[src/rtl/analog_rx.sv]
// rtl/analog_rx.sv - spin loader and load/compute sequencer for the analog Ising macro
//
// Ports:
//   clk_i, rst_ni                  clock, asynchronous active-low reset
//   en_i                           block enable; low forces IDLE and gates all strobes
//   rx_configure_enable_i          config write strobe for the two phase lengths
//   load_cycle_num_i               LOAD phase length in cycles (0 acts as 1)
//   cmpt_cycle_num_i               CMPT phase length in cycles (0 acts as 1)
//   spin_valid_i / spin_ready_o    spin handshake from the digital core
//   spin_i                         spin vector from the digital core
//   analog_spin_o                  spins driven to the macro
//   analog_spin_load_o             macro spin-load strobe (LOAD phase)
//   analog_cmpt_en_o               macro compute enable (CMPT phase)
//   analog_macro_cmpt_finish_o     one-cycle finish pulse to the TX stage
//   analog_tx_idle_i               TX stage idle
//   analog_rx_idle_o               high only in IDLE

module analog_rx #(
    parameter int NUM_SPIN               = 256,
    parameter int CYCLE_W                = 16,
    parameter int SYNCHRONIZER_PIPEDEPTH = 3
) (
    input  logic                clk_i,
    input  logic                rst_ni,
    input  logic                en_i,
    input  logic                rx_configure_enable_i,
    input  logic [CYCLE_W-1:0]  load_cycle_num_i,
    input  logic [CYCLE_W-1:0]  cmpt_cycle_num_i,
    input  logic                spin_valid_i,
    output logic                spin_ready_o,
    input  logic [NUM_SPIN-1:0] spin_i,
    output logic [NUM_SPIN-1:0] analog_spin_o,
    output logic                analog_spin_load_o,
    output logic                analog_cmpt_en_o,
    output logic                analog_macro_cmpt_finish_o,
    input  logic                analog_tx_idle_i,
    output logic                analog_rx_idle_o
);

    typedef enum logic [2:0] {
        S_IDLE,
        S_LOAD,
        S_CMPT,
        S_FINISH,
        S_HOLD
    } state_e;

    localparam logic [CYCLE_W-1:0] ONE      = CYCLE_W'(1);
    // The TX stage needs PIPEDEPTH cycles to raise its valid after the finish
    // pulse; one extra cycle keeps us from sampling a stale tx_idle.
    localparam logic [CYCLE_W-1:0] HOLD_LEN = CYCLE_W'(SYNCHRONIZER_PIPEDEPTH + 1);

    state_e              state_q, state_d;
    logic [CYCLE_W-1:0]  cnt_q, cnt_d;
    logic [CYCLE_W-1:0]  load_cfg_q, cmpt_cfg_q;
    logic [NUM_SPIN-1:0] spin_q;
    logic [CYCLE_W-1:0]  load_len, cmpt_len;
    logic                handshake;

    // A programmed length of zero behaves as a single cycle.
    assign load_len  = (load_cfg_q == '0) ? ONE : load_cfg_q;
    assign cmpt_len  = (cmpt_cfg_q == '0) ? ONE : cmpt_cfg_q;
    assign handshake = spin_valid_i & spin_ready_o;

    always_comb begin
        state_d = state_q;
        cnt_d   = cnt_q;
        if (!en_i) begin
            state_d = S_IDLE;
            cnt_d   = '0;
        end else begin
            unique case (state_q)
                S_IDLE: begin
                    if (handshake) begin
                        state_d = S_LOAD;
                        cnt_d   = load_len;
                    end
                end
                S_LOAD: begin
                    // The CMPT length is sampled here, so a config write that
                    // lands during LOAD still applies to this run's CMPT.
                    if (cnt_q == ONE) begin
                        state_d = S_CMPT;
                        cnt_d   = cmpt_len;
                    end else begin
                        cnt_d = cnt_q - ONE;
                    end
                end
                S_CMPT: begin
                    if (cnt_q == ONE) begin
                        state_d = S_FINISH;
                        cnt_d   = '0;
                    end else begin
                        cnt_d = cnt_q - ONE;
                    end
                end
                S_FINISH: begin
                    state_d = S_HOLD;
                    cnt_d   = HOLD_LEN;
                end
                S_HOLD: begin
                    if (cnt_q == ONE) begin
                        state_d = S_IDLE;
                        cnt_d   = '0;
                    end else begin
                        cnt_d = cnt_q - ONE;
                    end
                end
                default: begin
                    state_d = S_IDLE;
                    cnt_d   = '0;
                end
            endcase
        end
    end

    always_ff @(posedge clk_i or negedge rst_ni) begin
        if (!rst_ni) begin
            state_q <= S_IDLE;
            cnt_q   <= '0;
        end else begin
            state_q <= state_d;
            cnt_q   <= cnt_d;
        end
    end

    always_ff @(posedge clk_i or negedge rst_ni) begin
        if (!rst_ni) begin
            load_cfg_q <= '1;
            cmpt_cfg_q <= '1;
        end else if (en_i && rx_configure_enable_i) begin
            load_cfg_q <= load_cycle_num_i;
            cmpt_cfg_q <= cmpt_cycle_num_i;
        end
    end

    always_ff @(posedge clk_i or negedge rst_ni) begin
        if (!rst_ni) begin
            spin_q <= '0;
        end else if (handshake) begin
            spin_q <= spin_i;
        end
    end

    // Strobes are gated by en_i so that dropping enable silences the macro
    // in the same cycle rather than one cycle later.
    assign spin_ready_o               = (state_q == S_IDLE)   & en_i & analog_tx_idle_i;
    assign analog_spin_load_o         = (state_q == S_LOAD)   & en_i;
    assign analog_cmpt_en_o           = (state_q == S_CMPT)   & en_i;
    assign analog_macro_cmpt_finish_o = (state_q == S_FINISH) & en_i;
    assign analog_rx_idle_o           = (state_q == S_IDLE);
    assign analog_spin_o              = spin_q;

endmodule

[config.mk]
export PLATFORM = asap7
export DESIGN_NAME = analog_rx
export DESIGN_NICKNAME = d
export VERILOG_FILES = /design/src/rtl/analog_rx.sv
export SDC_FILE = /design/constraint.sdc
export NUM_CORES = 1
export LEC_CHECK = 0
export BUFFER_PORTS_ARGS = -buffer_cell BUFx2_ASAP7_75t_R
export CORE_MARGIN = 0.5
export CORE_UTILIZATION = 52
export CORNER = TC
export CTS_CLUSTER_SIZE = 8
export DETAILED_ROUTE_END_ITERATION = 12
export PLACE_DENSITY_LB_ADDON = 0.05
export SLEW_MARGIN = 20
export SYNTH_ARGS = -nofsm -noshare
export SYNTH_HDL_FRONTEND = slang
export SYNTH_SLANG_ARGS = --single-unit
[constraint.sdc]
# times in ps, capacitances in fF
create_clock -name clk_i -period 410 [get_ports clk_i]
set_clock_uncertainty 15 [all_clocks]
set_input_delay 20.5 -clock clk_i [delete_from_list [all_inputs] [get_ports clk_i]]
set_output_delay 20.5 -clock clk_i [all_outputs]
set_load 0.5 [all_outputs]
# == Word-level counts from Yosys, hierarchy flattened ==
# Index checks and enable logic that the tools add are counted.
# op_classes
add_sub_neg,1
muxes,13
n_bitwise,6
n_reduce_logical,6
n_eq_ne,9
# op_table
operator,count
$mux W16,6
$pmux W16 S4,1
$logic_not A16 Y1,2
$eq A16 B1 Y1 const B,1
$sub A16 B1 Y16 const B,1
$mux W3,5
$pmux W3 S5,1
$ne A3 B3 Y1 const B,3
$and A1 B1 Y1,6
$eq A3 B2 Y1 const B,2
$reduce_and A4 Y1,1
$eq A3 B1 Y1 const B,1
$eq A3 B3 Y1 const B,1
$logic_not A3 Y1,1
$ne A3 B2 Y1 const B,1
$reduce_or A2 Y1,1
$logic_and A1 B1 Y1,1
# word_totals
out_inout_bits,261
word_cells,40
regBits,307
input_bits,294

# == Depth between registers and ports, before layout ==
# logic_depth
word_depth,7
depth_mapped,8
depth_no_buf,6

# == Worst setup path after synthesis ==
# Ideal clock, no wire load.
# synth_path
kind,reg2reg
from,register cnt_q[3]
to,register cnt_q[7]
setup_ps,20.5
arrival_time_ps,270.2
synth_period_minus_slack_ps,305.7
required_ps,374.5
path_slack_ps,104.3
path_stages_with_launch,7
n_path_buf,0
path_cell_list,DFFASRHQNx1 -> AND4x1 -> AND4x1 -> AND3x1 -> AND3x1 -> AND2x4 -> AO221x2
# synth_between
elab_chain_len,4
word_cells_on_any_way,6
cone_classes,add/sub (1); eq/ne (1); mux (4)
# synth_rtl
element,line_no,source
from (decl),54,"logic [CYCLE_W-1:0] cnt_q, cnt_d;"
from (signal assigned),123,cnt_q <= cnt_d;
$sub A16 B1 Y16 / $eq A16 B1 Y1 (equally long branches),--,
"$mux W16, on equally long branches","82, 90, 102",
$pmux W16 S4 *,72,unique case (state_q)
$mux W16 *,68,if (!en_i) begin
# Mark *: on every way between the ends. The rest lies on a longest branch, timed or not.
# A chain may end at the register's enable or synchronous reset.

# == Final worst setup path ==
# layout_path
from,register state_q[2]
to,output analog_rx_idle_o
# layout_between
elab_chain_len,1
# layout_rtl
element,line_no,source
from (decl),53,"state_e state_q, state_d;"
from (signal assigned),122,state_q <= state_d;
$logic_not A3 Y1,151,assign analog_rx_idle_o = (state_q == S_IDLE);
to (decl),37,output logic analog_rx_idle_o
# Every way passes these cells.

==> out/qor.txt <==
Die W: 20.6 µm
Max_cap viols: 0
Starting density of the core: 52.7%
Largest area contributor in the netlist: DFFASRHQNx1
Fin crit period: 379 ps
Status: complete, but fails checks
Clock root buffer: BUFx4
Critical Path RT: 375 ps
Fin. Hold Viols: 70
# DRC: 0
Non-filler instance count after layout: 3437
Setup TNS: 0 ps
Final cycle utilization of the critical path: 92.3%
Critical hold path startpoint: spin_i[88]
PD cells: 13100 nW/µm²
RD Place Congestion: 0.599
Failing checks: hold timing
Synth Warn #: 1
Worst slew pin tran: 277 ps
Iteration-0 DRC Markers: 579
Setup crit start: state_q[2]
Clock tree sinks: 307
Die extent in y: 20.6 µm
Hold-fix buffers, CTS: 479
Synth async-reset ratio: 100%
Post-CTS Setup Bufs: 0
Yosys cell types: 32
CP max FO: 9
H-tree Lvls: 2
Fin nets: 3584
Pins Over Slew Limit: 0
Setup CP Type: reg2out
Post-DP HPWL: 3.79 mm
R2R Path Start: state_q[1]
Inst Count DP: 2333
WL per Instance: 2.36 µm
Area growth from synthesis to layout: 70.1%
Post-route setup slack: 31.4 ps
Clk buf depth: 3
Crit. End Element: output pin
Via density: 6.54
Hold WS: -59.2 ps
Worst EP arrival: 343 ps
Num CTS Buffers: 44
First-pass GRT wire length: 8.85 mm
Slew headroom: 13.5%
Ratio of cells with drive above 1 in the final layout: 59.9%
Share of the synthesized area in the top cell type: 58.1%
Lkg Pwr: 273 nW
I/O pins: 555
Max VDD drop: 0.00529 V
Via count: 22471
Main flop type after synthesis: DFFASRHQNx1
Antenna viol nets, final: 0
Die ar.: 426 µm²
Most common cell after layout, fill and taps aside: BUFx2
Std cell rows: 72
Largest net degree at the start of global routing: 141
Design Area, Final: 341 µm²
Critical Path Source Type: flip-flop
Top cells by area, synth: DFFASRHQNx1 58%, AO21x1 13%, AND2x2 11%
CORE AREA: 380 µm²
FF+latch count, synth: 307
Grt total ovfl: 0
Syn avg cell area: 0.145 µm²
Unrepaired setup endpoints after global routing: false
Post-synthesis instance total: 1381
Post-Syn Area: 200 µm²
Final-report setup violation count: 0
Port bufs: 554
Router iterations before antenna repair: 4
Most frequent cells in the layout: 1607 x BUFx2, 307 x DFFASRHQNx1, 307 x TIEHIx1
Vias in the first global route: 17269
Final wirelength: 8.11 mm
Worst slack at placement: 79.2 ps
Clock Latency Late Sink: 105 ps
Antenna diode count: 0
Clock transition at the registers of the reported paths: 14 ps
Highest clock rate: 2640 MHz
Tot GR Track Use: 16.2%
HP Class: in2reg
CTS tree: done
Sequential cell area fraction in the yosys report: 58.1%
Dpl cell area: 255 µm²
## path summary, 6_finish.rpt
check	depth (start not counted)	to	slack, ps
min	3	analog_spin_o[88]	-59
max	5	analog_rx_idle_o	31
max in group asynchronous	7	analog_spin_o[60]	274
max reg2reg	7	analog_spin_o[52]	37
min reg2reg	2	analog_spin_o[173]	55
min in group asynchronous	6	analog_spin_o[126]	16
## Yosys cell counts (4+ instances only)
cell         instances
DFFASRHQNx1        307
AO21x1             303
INVx1              296
AND2x2             263
NOR2x1              39
BUFx2               38
BUFx3               31
AND4x1              16
AND3x1              14
AO32x1              10
XNOR2x2             10
AO221x1              7
AND5x1               5
AO22x1               5
OA21x2               5
OA211x2              4
OAI22x1              4
## through the flow
step | total power [mW] | utilization (%) | hold WS, ps
detailed placement | 3.07 | 67.2 | 30.2
global route | 4.55 | 89.7 | -65.3
floorplan | 2.46 | - | -21.2
CTS | 3.98 | 78.6 | -62.0
global placement | 3.06 | 67.2 | 30.0
finish | 4.46 | 89.7 | -59.2
## power breakdown
part           switching, mW  internal, mW
sequential             0.181          1.41
clock                  0.323         0.400
combinational          0.954          1.19
total                   1.46          3.00
## metal layers
| layer | vias up | GRT usage (%) | wire length, µm |
|---|---|---|---|
| M5 | 22 | 6.61 | 476 |
| M7 | - | 0 | 6 |
| M1 | 7750 | - | - |
| M3 | 2890 | 31.8 | 4120 |
| M2 | 11298 | 35.1 | 2020 |
| M6 | 4 | 0 | 6 |
| M4 | 507 | 7.00 | 1480 |
## worst max-delay path: stages (launching register included)
cell	delay (ps)
DFFASRHQNx1	61
BUFx3	29
INVx1	18
OR3x1	66
INVx2	38
BUFx2	28
## registers in the layout (all words and copies together) (netlist names)
register and count:
analog_spin_o 256, cmpt_cfg_q 16, cnt_q 16, load_cfg_q 16
state_q 3
## logic make-up (layout without fill, tap and decap cells)
| group | Yosys count | in the layout | synth area share, % |
|---|---|---|---|
| AOI/OAI and AO/OA | 343 | 343 | 15.8 |
| xor gates and xnor gates | 11 | 11 | 0.881 |
| buffers and inverters | 368 | 1974 | 9.36 |
| DFF | 307 | 307 | 58.1 |
| other | 1 | 307 | 0.0218 |
| and+or+nand+nor | 351 | 351 | 15.9 |
## final cells by class
class                   instances  area [µm²]
well taps                     144        4.20
flip-flops and latches        307         116
fillers                      1148        39.3
tie cells                     307        13.4
multi-input cells             705        65.2
inverters                     297        13.0
repair buffers               1628         120
clock buffers                  49        8.50
Note: power is estimated with default switching activity, not from simulation.
